### src/rtl/multi_reg_sequencer_pkg.sv
// Shared definitions for the PUSH/POP multi-register sequencer.
package general_defs;

    typedef enum logic [1:0] {
        IDLE,
        XFER,
        SP_UPD
    } seq_state_e;

    localparam logic [6:0] OP_PUSH = 7'b1011010;
    localparam logic [6:0] OP_POP  = 7'b1011110;

    localparam logic [3:0] SP_ADDR = 4'd13;
    localparam logic [3:0] LR_ADDR = 4'd14;
    localparam logic [3:0] PC_ADDR = 4'd15;

    function automatic logic [3:0] popcount9(input logic [8:0] m);
        logic [3:0] c;
        c = '0;
        for (int i = 0; i < 9; i++) begin
            c = c + {3'b000, m[i]};
        end
        return c;
    endfunction

endpackage

### src/rtl/multi_reg_sequencer_lowest_set_bit_encoder.sv
// Priority encoder: index of the lowest set bit of a 9-bit register mask.
module lowest_set_bit_encoder (
    input  logic [8:0] mask_i,
    output logic [3:0] idx_o,
    output logic       found_o
);

    always_comb begin
        idx_o   = '0;
        found_o = 1'b0;
        for (int i = 8; i >= 0; i--) begin
            if (mask_i[i]) begin
                idx_o   = 4'(i);
                found_o = 1'b1;
            end
        end
    end

endmodule

### src/rtl/multi_reg_sequencer.sv
// Expands Thumb PUSH/POP into one transfer micro-op per register
// followed by a single SP adjust micro-op.
module multi_reg_sequencer
    import general_defs::*;
#(
    parameter int WORD       = 32,
    parameter int ADDR_WIDTH = 4
) (
    input  logic                  clk_i,
    input  logic                  reset_i,
    input  logic [15:0]           instruction_i,
    input  logic                  is_valid_i,
    input  logic                  hold_i,
    input  logic                  flush_pipeline_i,
    output logic                  uop_valid_o,
    output logic [ADDR_WIDTH-1:0] reg_addr_o,
    output logic                  addr_from_ctrl_o,
    output logic [WORD-1:0]       accumulator_imm_o,
    output logic                  mem_write_en_o,
    output logic                  mem_read_en_o,
    output logic                  reg_write_en_o,
    output logic                  sp_update_o,
    output logic                  pc_write_o,
    output logic                  stall_pipeline_o,
    output logic                  busy_o
);

    seq_state_e state_q, state_d;
    logic [8:0] mask_q, mask_d;
    logic [3:0] idx_q, idx_d;
    logic [3:0] n_q, n_d;
    logic       pop_q, pop_d;

    logic       in_push, in_pop, accept;
    logic [8:0] in_mask;
    logic [3:0] in_n;

    logic       idle;
    logic       cur_pop;
    logic [8:0] cur_mask, next_mask;
    logic [3:0] cur_idx, cur_n;
    logic [3:0] enc_idx, xfer_reg;
    logic       enc_found;
    logic [WORD-1:0] off_bytes, n_bytes, xfer_imm;
    logic       do_xfer, do_sp;

    assign in_push = instruction_i[15:9] == OP_PUSH;
    assign in_pop  = instruction_i[15:9] == OP_POP;
    assign in_mask = instruction_i[8:0];
    assign in_n    = popcount9(in_mask);
    assign accept  = is_valid_i & (in_push | in_pop) & (in_n != 4'd0)
                   & ~hold_i & ~flush_pipeline_i & ~reset_i;

    assign idle     = state_q == IDLE;
    assign busy_o   = ~idle;

    // In IDLE the first transfer is taken straight from the instruction.
    assign cur_pop  = idle ? in_pop  : pop_q;
    assign cur_mask = idle ? in_mask : mask_q;
    assign cur_idx  = idle ? 4'd0    : idx_q;
    assign cur_n    = idle ? in_n    : n_q;

    lowest_set_bit_encoder u_enc (
        .mask_i  (cur_mask),
        .idx_o   (enc_idx),
        .found_o (enc_found)
    );

    assign next_mask = cur_mask & ~(9'd1 << enc_idx);
    assign xfer_reg  = (enc_idx == 4'd8) ? (cur_pop ? PC_ADDR : LR_ADDR)
                                         : enc_idx;
    assign off_bytes = WORD'({cur_idx, 2'b00});
    assign n_bytes   = WORD'({cur_n, 2'b00});
    assign xfer_imm  = cur_pop ? off_bytes : off_bytes - n_bytes;

    always_comb begin
        state_d = state_q;
        mask_d  = mask_q;
        idx_d   = idx_q;
        n_d     = n_q;
        pop_d   = pop_q;
        do_xfer = 1'b0;
        do_sp   = 1'b0;
        unique case (state_q)
            IDLE: begin
                if (accept) begin
                    do_xfer = 1'b1;
                    state_d = (in_n > 4'd1) ? XFER : SP_UPD;
                    mask_d  = next_mask;
                    idx_d   = 4'd1;
                    n_d     = in_n;
                    pop_d   = in_pop;
                end
            end
            XFER: begin
                do_xfer = enc_found;
                if (!hold_i) begin
                    mask_d = next_mask;
                    idx_d  = idx_q + 4'd1;
                    if (idx_q == n_q - 4'd1) state_d = SP_UPD;
                end
            end
            SP_UPD: begin
                do_sp = 1'b1;
                if (!hold_i) begin
                    state_d = IDLE;
                    mask_d  = '0;
                    idx_d   = '0;
                    n_d     = '0;
                end
            end
            default: state_d = IDLE;
        endcase
        if (flush_pipeline_i) begin
            do_xfer = 1'b0;
            do_sp   = 1'b0;
            state_d = IDLE;
            mask_d  = '0;
            idx_d   = '0;
            n_d     = '0;
        end
        if (reset_i) begin
            do_xfer = 1'b0;
            do_sp   = 1'b0;
        end
    end

    always_comb begin
        uop_valid_o       = do_xfer | do_sp;
        addr_from_ctrl_o  = do_xfer | do_sp;
        reg_addr_o        = '0;
        accumulator_imm_o = '0;
        if (do_sp) begin
            reg_addr_o        = ADDR_WIDTH'(SP_ADDR);
            accumulator_imm_o = pop_q ? n_bytes : -n_bytes;
        end else if (do_xfer) begin
            reg_addr_o        = ADDR_WIDTH'(xfer_reg);
            accumulator_imm_o = xfer_imm;
        end
        mem_write_en_o   = do_xfer & ~cur_pop;
        mem_read_en_o    = do_xfer & cur_pop;
        reg_write_en_o   = do_sp | (do_xfer & cur_pop);
        sp_update_o      = do_sp;
        pc_write_o       = do_xfer & cur_pop & (enc_idx == 4'd8);
        stall_pipeline_o = do_xfer
                         | (hold_i & busy_o & ~flush_pipeline_i & ~reset_i);
    end

    always_ff @(posedge clk_i or posedge reset_i) begin
        if (reset_i) begin
            state_q <= IDLE;
            mask_q  <= '0;
            idx_q   <= '0;
            n_q     <= '0;
            pop_q   <= 1'b0;
        end else begin
            state_q <= state_d;
            mask_q  <= mask_d;
            idx_q   <= idx_d;
            n_q     <= n_d;
            pop_q   <= pop_d;
        end
    end

endmodule
### config.mk
export PLATFORM = asap7
export DESIGN_NAME = multi_reg_sequencer
export DESIGN_NICKNAME = d
export VERILOG_FILES = /design/src/rtl/multi_reg_sequencer_pkg.sv /design/src/rtl/multi_reg_sequencer_lowest_set_bit_encoder.sv /design/src/rtl/multi_reg_sequencer.sv
export SDC_FILE = /design/constraint.sdc
export NUM_CORES = 1
export LEC_CHECK = 0
export ABC_AREA = 0
export BUFFER_PORTS_ARGS = -buffer_cell BUFx2_ASAP7_75t_R
export CORE_MARGIN = 0.5
export CORE_UTILIZATION = 50
export CORNER = TC
export DETAILED_ROUTE_END_ITERATION = 7
export GPL_ROUTABILITY_DRIVEN = 0
export PLACE_DENSITY_LB_ADDON = 0.08
export SYNTH_ARGS = -nofsm -noshare
export SYNTH_HDL_FRONTEND = slang
export SYNTH_HIERARCHICAL = 1
export SYNTH_MINIMUM_KEEP_SIZE = 0
export SYNTH_SLANG_ARGS = --single-unit
### constraint.sdc
# times in ps, capacitances in fF
create_clock -name clk_i -period 965 [get_ports clk_i]
set_clock_uncertainty 15 [all_clocks]
set_input_delay 96.5 -clock clk_i [delete_from_list [all_inputs] [get_ports clk_i]]
set_output_delay 96.5 -clock clk_i [all_outputs]
set_load 1 [all_outputs]
==> results.py, run 1 <==
metrics = {
    "job": {
        "drv_cap": 0,
    },
    "grt": {
        "grtUsageTotal_pct": 10.3,
        "grt_pass1_vias": 2573,
        "grt_max_degree": 27,
        "grt_overflow": 0,
        "grt_pass1_wl_um": 1170,
    },
    "cells_and_area": {
        "antenna_cells": 0,
        "layout-drive-gt1-share_pct": 32.7,
        "area_delta_synth_final_pct": 11.7,
        "final_cell_mix": "BUFx2, INVx1, AO21x1",
        "fillCellCount": 407,
        "final_area_um2": 39.3,
        "final_common_cell": "BUFx2",
        "final_nets": 395,
    },
    "pwr": {
        "power.share.clock_pct": 4.7,
        "intPower_w": 0.000131,
        "p_leak_nw": 31.1,
        "power_w": 0.000259,
        "seqPwrFrac_pct": 18.3,
        "ir_worst_vdd_v": 0.00140,
        "swShare_pct": 49.5,
        "switchingPower_w": 0.000128,
        "pwr-share-comb_pct": 77.0,
        "power.density_nw_per_um2": 6600,
    },
    "timing": {
        "fmax_ghz": 1.15,
        "setup_viol": 0,
        "period_share_pct": 90.3,
        "final_hold_viol_count": 0,
        "hold_ws_ps": 45.9,
        "drv_slew": 0,
        "max_slew_margin_pct": 46.5,
        "fin_crit_ps": 871,
        "tns_ps": 0,
        "tightestPinTransition_ps": 171,
        "rsz0062_at_grt": "false",
    },
    "floorplanning": {
        "die_w_um": 9.39,
        "die_area_um2": 88.2,
        "core_um2": 67.4,
        "top_level_ports": 66,
        "fp.dieH_um": 9.39,
        "num_rows": 30,
        "start_util_pct": 52.3,
    },
    "placement": {
        "numPortBuffers": 63,
        "dp_hpwl_um": 592,
        "placed_area_um2": 39.0,
    },
    "logic_synthesis": {
        "yosysWarnings": 33,
        "yosysSeqAreaShare_pct": 21.5,
        "avgSynthCellArea_um2": 0.108,
        "synth_area_um2": 35.2,
        "syn_inst": 325,
        "synth-seq-cells": 20,
        "synthDistinctLibCells": 35,
    },
    "setup_path": {
        "slowest_delay_ps": 109,
        "crit_required_ps": 854,
        "startpoint_type": "input port",
        "reg2reg_from": "state_q[1]",
        "startpoint": "instruction_i[1]",
        "critPathSlowestCell": "FAx1",
        "critPathArrivalTime_ps": 759,
        "end_kind": "output port",
        "cp_max_fo": 26,
        "crit_top_cell": "FAx1",
        "worstPathCellList": "BUFx2, INVx1, FAx1, FAx1, INVx1, FAx1, FAx1, OR4x1, AND4x1, AND3x1, OA21x2, AND2x2, AO31x2, BUFx2",
        "crit_type": "input port to output port",
    },
    "detailed_routing": {
        "drc": 0,
        "drtAntennaViolNets": 0,
        "vias_per_cell": 6.81,
        "vias": 2909,
        "dr.first_iter.drc_count": 70,
        "routedWlPerCell_um": 1.74,
        "firstDrtPassIters": 3,
        "finalWirelength_um": 742,
    },
    "clock_tree": {
        "post_cts.repair.setup_buffers": 0,
        "clk_latency_ps": 49,
        "cts_sinks": 20,
        "cts_hold_buf": 0,
        "cts_tree": "done",
        "cts_root_buffer": "BUFx2",
        "cts_buffer_depth": 2,
        "clkTransAtPathRegs_ps": 41,
        "cts_buffers": 3,
        "cts.repair.resized": 0,
        "htreeDepth": 1,
    },
    "hold_path": {
        "hold_class": "input port to flip-flop",
        "hold_start": "instruction_i[11]",
    },
    "outcome": {
        "status": "completed",
    },
}
## flip-flops by register name, summed over array words and instances, names as in the netlist
signal and count:
mask_q 9, n_q 4, pop_q 1, state_q 2, idx_q 4
## critical path, delay by kind of cell
family | cells | cell delay (ps)
buf+inv | 4 | 81
fa+ha+maj | 4 | 340
compound gates | 2 | 96
simple gates | 4 | 141
## kinds of logic after synthesis
kind of cell / share of synthesized area, %
xor+xnor: 5.01
simple gates: 27.9
compound gates: 26.3
flops: 21.5
other cells: 0.249
fa+ha+maj: 3.48
buf+inv: 15.5
## final cells by class
type | count | area (µm²) | share of cell area [%]
clock buffers | 3 | 0.219 | 0.556
flip-flops and latches | 20 | 7.58 | 19.3
repair buffers | 63 | 4.59 | 11.7
inverters | 47 | 2.08 | 5.30
clock inverters | 1 | 0.0729 | 0.185
multi-input cells | 211 | 22.1 | 56.1
well taps | 60 | 1.75 | 4.45
tie cells | 22 | 0.962 | 2.45
## synth_stat cells (all sizes together)
cell type	instances	share of area, %
AND2	11	2.9
AND3	26	6.5
AND4	14	4.1
AND5	2	0.66
AO21	45	11
AO22	4	1.5
AO221	3	1.2
AO222	2	0.99
AO31	2	1.3
AO32	1	0.33
AOI21	3	0.99
AOI22	2	0.83
BUF	45	9.6
DFFASRHQN	20	22
FA	6	3.5
INV	47	5.9
NAND2	12	3.0
NOR2	11	2.7
OA21	12	3.5
OA211	5	1.7
OA22	1	0.41
OAI21	7	2.3
OR2	6	1.5
OR3	17	4.2
OR4	8	2.4
TIEHI	1	0.12
TIELO	1	0.12
XNOR2	7	3.2
XOR2	4	1.8
## final timing paths
| kind | slack, ps | cells after the start | end |
|---|---|---|---|
| worst max-delay path | 94 | 14 | accumulator_imm_o[20] |
| worst min-delay path | 46 | 2 | pop_q |
| worst max register to register | 466 | 11 | mask_q[8] |
| worst min register to register | 53 | 2 | mask_q[8] |
| max in group asynchronous | 833 | 2 | n_q[2] |
| min in group asynchronous | 71 | 2 | mask_q[3] |
## metrics by stage
stage	setup WS [ps]	cells	utilization [%]
3_3_place_gp	111	423	57.9
3_5_place_dp	93.7	423	57.9
5_1_grt	66.0	427	58.4
2_1_floorplan	175	345	-
6_report	94.0	427	58.4
4_1_cts	93.0	427	58.4
## power groups by stage
stage | clock network [W] | registers (W) | logic, W
4_1_cts | 0.0000122 | 0.0000475 | 0.000199
6_report | 0.0000121 | 0.0000475 | 0.000200
3_3_place_gp | 0 | 0.0000482 | 0.000198
5_1_grt | 0.0000129 | 0.0000484 | 0.000209
3_5_place_dp | 0 | 0.0000483 | 0.000198
2_1_floorplan | 0 | 0.0000396 | 0.000192
## metal layers
| layer | global-route usage [%] | routed length (µm) | up-vias |
|---|---|---|---|
| M5 | 2.38 | 20 | 0 |
| M4 | 2.85 | 87 | 32 |
| M3 | 18.7 | 325 | 214 |
| M6 | 0 | 0 | 0 |
| M1 | - | - | 1139 |
| M2 | 26.5 | 309 | 1524 |
| M7 | 0 | 0 | - |
No activity file was read; power rests on OpenSTA's default activity.
==> run 2: changes to the inputs <==
--- a/config.mk
+++ b/config.mk
@@ -7,7 +7,7 @@
 export LEC_CHECK = 0
 export ABC_AREA = 0
 export BUFFER_PORTS_ARGS = -buffer_cell BUFx2_ASAP7_75t_R
-export CORE_MARGIN = 0.5
+export CORE_ASPECT_RATIO = 1.4
 export CORE_UTILIZATION = 50
 export CORNER = TC
 export DETAILED_ROUTE_END_ITERATION = 7
==> results.py, run 2 (synthesis gave the netlist of run 1 again) <==
metrics = {
    "outcome": {
        "status": "completed",
    },
    "clock_tree": {
        "post_cts.repair.setup_buffers": 0,
        "clkTransAtPathRegs_ps": 36,
        "cts_buffers": 3,
        "cts_hold_buf": 0,
        "cts_tree": "done",
        "cts_sinks": 20,
        "cts_buffer_depth": 2,
        "clk_latency_ps": 50,
        "cts_root_buffer": "BUFx2",
        "htreeDepth": 1,
        "cts.repair.resized": 0,
    },
    "placement": {
        "placed_area_um2": 39.4,
        "dp_hpwl_um": 673,
        "numPortBuffers": 63,
    },
    "detailed_routing": {
        "finalWirelength_um": 827,
        "dr.first_iter.drc_count": 47,
        "vias": 2973,
        "drtAntennaViolNets": 0,
        "vias_per_cell": 6.77,
        "firstDrtPassIters": 3,
        "routedWlPerCell_um": 1.88,
        "drc": 0,
    },
    "setup_path": {
        "startpoint_type": "input port",
        "reg2reg_from": "state_q[1]",
        "critPathSlowestCell": "FAx1",
        "cp_max_fo": 26,
        "crit_required_ps": 854,
        "crit_top_cell": "FAx1",
        "slowest_delay_ps": 115,
        "crit_type": "input port to output port",
        "worstPathCellList": "BUFx2, INVx1, FAx1, FAx1, INVx1, FAx1, FAx1, OR4x1, AND4x1, AND3x1, OA21x2, AND2x2, AO31x2, BUFx2",
        "end_kind": "output port",
        "startpoint": "instruction_i[1]",
        "r2r_cells": 11,
        "critPathArrivalTime_ps": 760,
    },
    "floorplanning": {
        "num_rows": 36,
        "fp.dieH_um": 11.9,
        "die_w_um": 9.09,
        "core_um2": 68.2,
        "die_area_um2": 108,
        "start_util_pct": 51.6,
        "top_level_ports": 66,
    },
    "hold_path": {
        "hold_class": "input port to flip-flop",
        "hold_start": "instruction_i[11]",
        "whs_path_depth": 2,
    },
    "cells_and_area": {
        "final_common_cell": "BUFx2",
        "top_register": "mask_q",
        "fillCellCount": 419,
        "largest_reg_flops": 9,
        "final_nets": 395,
        "final_cell_mix": "BUFx2, INVx1, AO21x1",
        "area_delta_synth_final_pct": 12.7,
        "largest_registers": "mask_q x9, idx_q x4, n_q x4",
        "antenna_cells": 0,
        "layout-drive-gt1-share_pct": 32.7,
        "final_area_um2": 39.7,
    },
    "grt": {
        "grt_pass1_vias": 2848,
        "grt_max_degree": 27,
        "grtUsageTotal_pct": 9.59,
        "grt_overflow": 0,
        "grt_pass1_wl_um": 1300,
    },
    "pwr": {
        "p_leak_nw": 31.1,
        "ir_worst_vdd_v": 0.00149,
        "power.density_nw_per_um2": 6570,
    },
    "timing": {
        "fin_crit_ps": 872,
        "fmax_ghz": 1.15,
        "max_slew_margin_pct": 44.6,
        "tns_ps": 0,
        "drv_slew": 0,
        "setup_viol": 0,
        "rsz0062_at_grt": "false",
        "final_hold_viol_count": 0,
        "period_share_pct": 90.4,
        "tightestPinTransition_ps": 177,
    },
    "job": {
        "drv_cap": 0,
    },
}
[run 2: cell counts in the layout (fill, tap and decap cells not counted)]
Identical to the previous run, type by type.
[run 2: per-stage QoR]
step / cells / total power, W / setup slack, ps / utilization, % / hold WS, ps
after floorplan: 345 / 0.000232 / 175 / - / 52.8
after global placement: 435 / 0.000248 / 102 / 57.7 / 55.9
after detailed placement: 435 / 0.000248 / 94.9 / 57.7 / 56.1
after CTS: 439 / 0.000261 / 92.3 / 58.1 / 47.3
after global routing: 439 / 0.000272 / 51.7 / 58.1 / 48.1
final: 439 / 0.000261 / 93.1 / 58.1 / 49.3
[run 2: worst paths after layout]
check,to,slack (ps)
max in group asynchronous,mask_q[1],828
min reg2reg,mask_q[5],53
max reg2reg,mask_q[8],456
max,accumulator_imm_o[26],93
min in group asynchronous,state_q[1],71
min,pop_q,49
[run 2: final cells by class]
type                    count  area, µm²  area share [%]
clock inverters             1     0.0729           0.184
inverters                  47       2.08            5.26
tie cells                  22      0.962            2.43
multi-input cells         211       22.1            55.6
well taps                  72       2.10            5.29
flip-flops and latches     20       7.58            19.1
repair buffers             63       4.59            11.6
clock buffers               3      0.219           0.551
[run 2: worst max-delay path: cells and delay by family]
| family | cells | cell delay [ps] |
|---|---|---|
| compound gates | 2 | 85 |
| simple gates | 4 | 149 |
| fa+ha+maj | 4 | 343 |
| buf+inv | 4 | 82 |
[run 2: power by group]
part            total, W  internal (W)  switching, W  leakage, nW
combinational   0.000201     0.0000942      0.000107         27.7
sequential     0.0000475     0.0000330     0.0000145         3.10
clock          0.0000122    0.00000367    0.00000856        0.281
total           0.000261      0.000131      0.000130         31.1
[run 2: layer usage]
layer	GRT usage (%)	vias to the layer above	routed length, µm
M5	2.96	0	34
M3	23.9	178	479
M6	0	0	0
M2	16.6	1614	239
M1	-	1139	-
M4	2.17	42	73
M7	0	-	0
==> run 3: changes to the inputs <==
--- a/config.mk
+++ b/config.mk
@@ -5,9 +5,9 @@
 export SDC_FILE = /design/constraint.sdc
 export NUM_CORES = 1
 export LEC_CHECK = 0
-export ABC_AREA = 0
 export BUFFER_PORTS_ARGS = -buffer_cell BUFx2_ASAP7_75t_R
 export CORE_ASPECT_RATIO = 1.4
+export CORE_MARGIN = 1.2
 export CORE_UTILIZATION = 50
 export CORNER = TC
 export DETAILED_ROUTE_END_ITERATION = 7
==> results.py, run 3 (synthesis gave the netlist of run 1 again) <==
metrics = {
    "clock_tree": {
        "cts_buffer_depth": 2,
        "clkTransAtPathRegs_ps": 39,
        "cts_hold_buf": 0,
        "cts_sinks": 20,
        "cts_root_buffer": "BUFx2",
        "cts_buffers": 3,
        "clk_latency_ps": 50,
        "htreeDepth": 1,
        "cts_tree": "done",
        "post_cts.repair.setup_buffers": 0,
        "cts.repair.resized": 0,
    },
    "timing": {
        "tightestPinTransition_ps": 184,
        "fin_crit_ps": 875,
        "fmax_ghz": 1.14,
        "drv_slew": 0,
        "period_share_pct": 90.7,
        "hold_ws_ps": 47.9,
        "setup_viol": 0,
        "max_slew_margin_pct": 42.5,
        "tns_ps": 0,
        "rsz0062_at_grt": "false",
        "final_hold_viol_count": 0,
        "finalWorstSetupSlack_ps": 89.7,
    },
    "hold_path": {
        "hold_start": "instruction_i[11]",
        "whs_path_depth": 2,
        "hold_class": "input port to flip-flop",
    },
    "setup_path": {
        "worstPathCellList": "BUFx2, INVx1, FAx1, FAx1, INVx1, FAx1, FAx1, OR4x1, AND4x1, AND3x1, OA21x2, AND2x2, AO31x2, BUFx2",
        "startpoint_type": "input port",
        "r2r_cells": 11,
        "critPathSlowestCell": "FAx1",
        "crit_required_ps": 854,
        "end_kind": "output port",
        "crit_type": "input port to output port",
        "critPathArrivalTime_ps": 764,
        "crit_top_cell": "FAx1",
        "startpoint": "instruction_i[1]",
        "cp_max_fo": 26,
        "slowest_delay_ps": 107,
        "reg2reg_from": "state_q[1]",
    },
    "floorplanning": {
        "die_area_um2": 117,
        "die_w_um": 9.49,
        "top_level_ports": 66,
        "start_util_pct": 51.6,
        "num_rows": 36,
        "fp.dieH_um": 12.3,
        "core_um2": 68.2,
    },
    "grt": {
        "grt_overflow": 0,
        "grt_pass1_wl_um": 1360,
        "grt_max_degree": 27,
        "grt_pass1_vias": 2905,
        "grtUsageTotal_pct": 9.07,
    },
    "detailed_routing": {
        "finalWirelength_um": 866,
        "wl_m2_um": 256,
        "drc": 0,
        "routedWlPerCell_um": 1.97,
        "wl_m4_um": 68,
        "firstDrtPassIters": 4,
        "vias_per_cell": 6.76,
        "dr.first_iter.drc_count": 62,
        "vias": 2969,
        "drtAntennaViolNets": 0,
        "wl_m3_um": 501,
    },
    "cells_and_area": {
        "antenna_cells": 0,
        "largest_reg_flops": 9,
        "final_common_cell": "BUFx2",
        "layout-drive-gt1-share_pct": 32.7,
        "largest_registers": "mask_q x9, idx_q x4, n_q x4",
        "final_nets": 395,
        "top_register": "mask_q",
        "area_delta_synth_final_pct": 12.7,
        "fin_cells": 439,
        "final_cell_mix": "BUFx2, INVx1, AO21x1",
        "fin_util_pct": 58.1,
    },
    "placement": {
        "numPortBuffers": 63,
        "place_inst": 435,
        "dp_hpwl_um": 702,
        "pre_cts_slack_ps": 91.4,
    },
    "pwr": {
        "pwr-share-comb_pct": 77.0,
        "swShare_pct": 50.0,
        "ir_worst_vdd_v": 0.00152,
        "switchingPower_w": 0.000131,
        "p_leak_nw": 31.1,
        "power.share.clock_pct": 4.7,
        "intPower_w": 0.000131,
        "power.density_nw_per_um2": 6600,
        "seqPwrFrac_pct": 18.2,
    },
    "outcome": {
        "status": "completed",
    },
    "job": {
        "drv_cap": 0,
    },
}
==> run 3: through the flow <==
step,power [W],area (µm²)
after detailed placement,0.000249,39.4
final,0.000262,39.7
after CTS,0.000262,39.7
after global routing,0.000273,39.7
after floorplan,0.000232,36.1
after global placement,0.000248,39.4
==> run 3: final cells by class <==
type | instances | area (µm²)
Clock buffer | 3 | 0.219
Sequential cell | 20 | 7.58
Tie cell | 22 | 0.962
Fill cell | 450 | 28.6
Inverter | 47 | 2.08
Multi-Input combinational cell | 211 | 22.1
Timing Repair Buffer | 63 | 4.59
Clock inverter | 1 | 0.0729
Tap cell | 72 | 2.10
==> run 3: path summary, 6_finish.rpt <==
path	slack (ps)	to
max	90	accumulator_imm_o[9]
min	48	pop_q
max reg2reg	454	mask_q[8]
min reg2reg	54	mask_q[6]
max in group asynchronous	827	mask_q[1]
min in group asynchronous	74	state_q[1]
==> run 3: worst max-delay path, delay by kind of cell <==
family / cells / cell delay (ps)
buffers and inverters: 4 / 81
adder cells (fa/ha/maj): 4 / 336
AND/OR/NAND/NOR: 4 / 146
AO/OA/AOI/OAI: 2 / 98
==> run 3: per-layer routing <==
metal	up-vias	global-route usage, %	share of wire (%)
M2	1616	15.8	30
M3	176	22.5	58
M1	1138	-	-
M6	0	0	0
M5	0	3.28	4.5
M7	-	0	0
M4	39	1.69	7.9
==> run 3: power by group through the flow <==
stage	Sequential (W)	Clock [W]	Combinational, W
floorplan	0.0000396	0	0.000192
global placement	0.0000486	0	0.000199
detailed placement	0.0000486	0	0.000200
CTS	0.0000477	0.0000128	0.000201
global route	0.0000486	0.0000135	0.000211
finish	0.0000477	0.0000124	0.000202
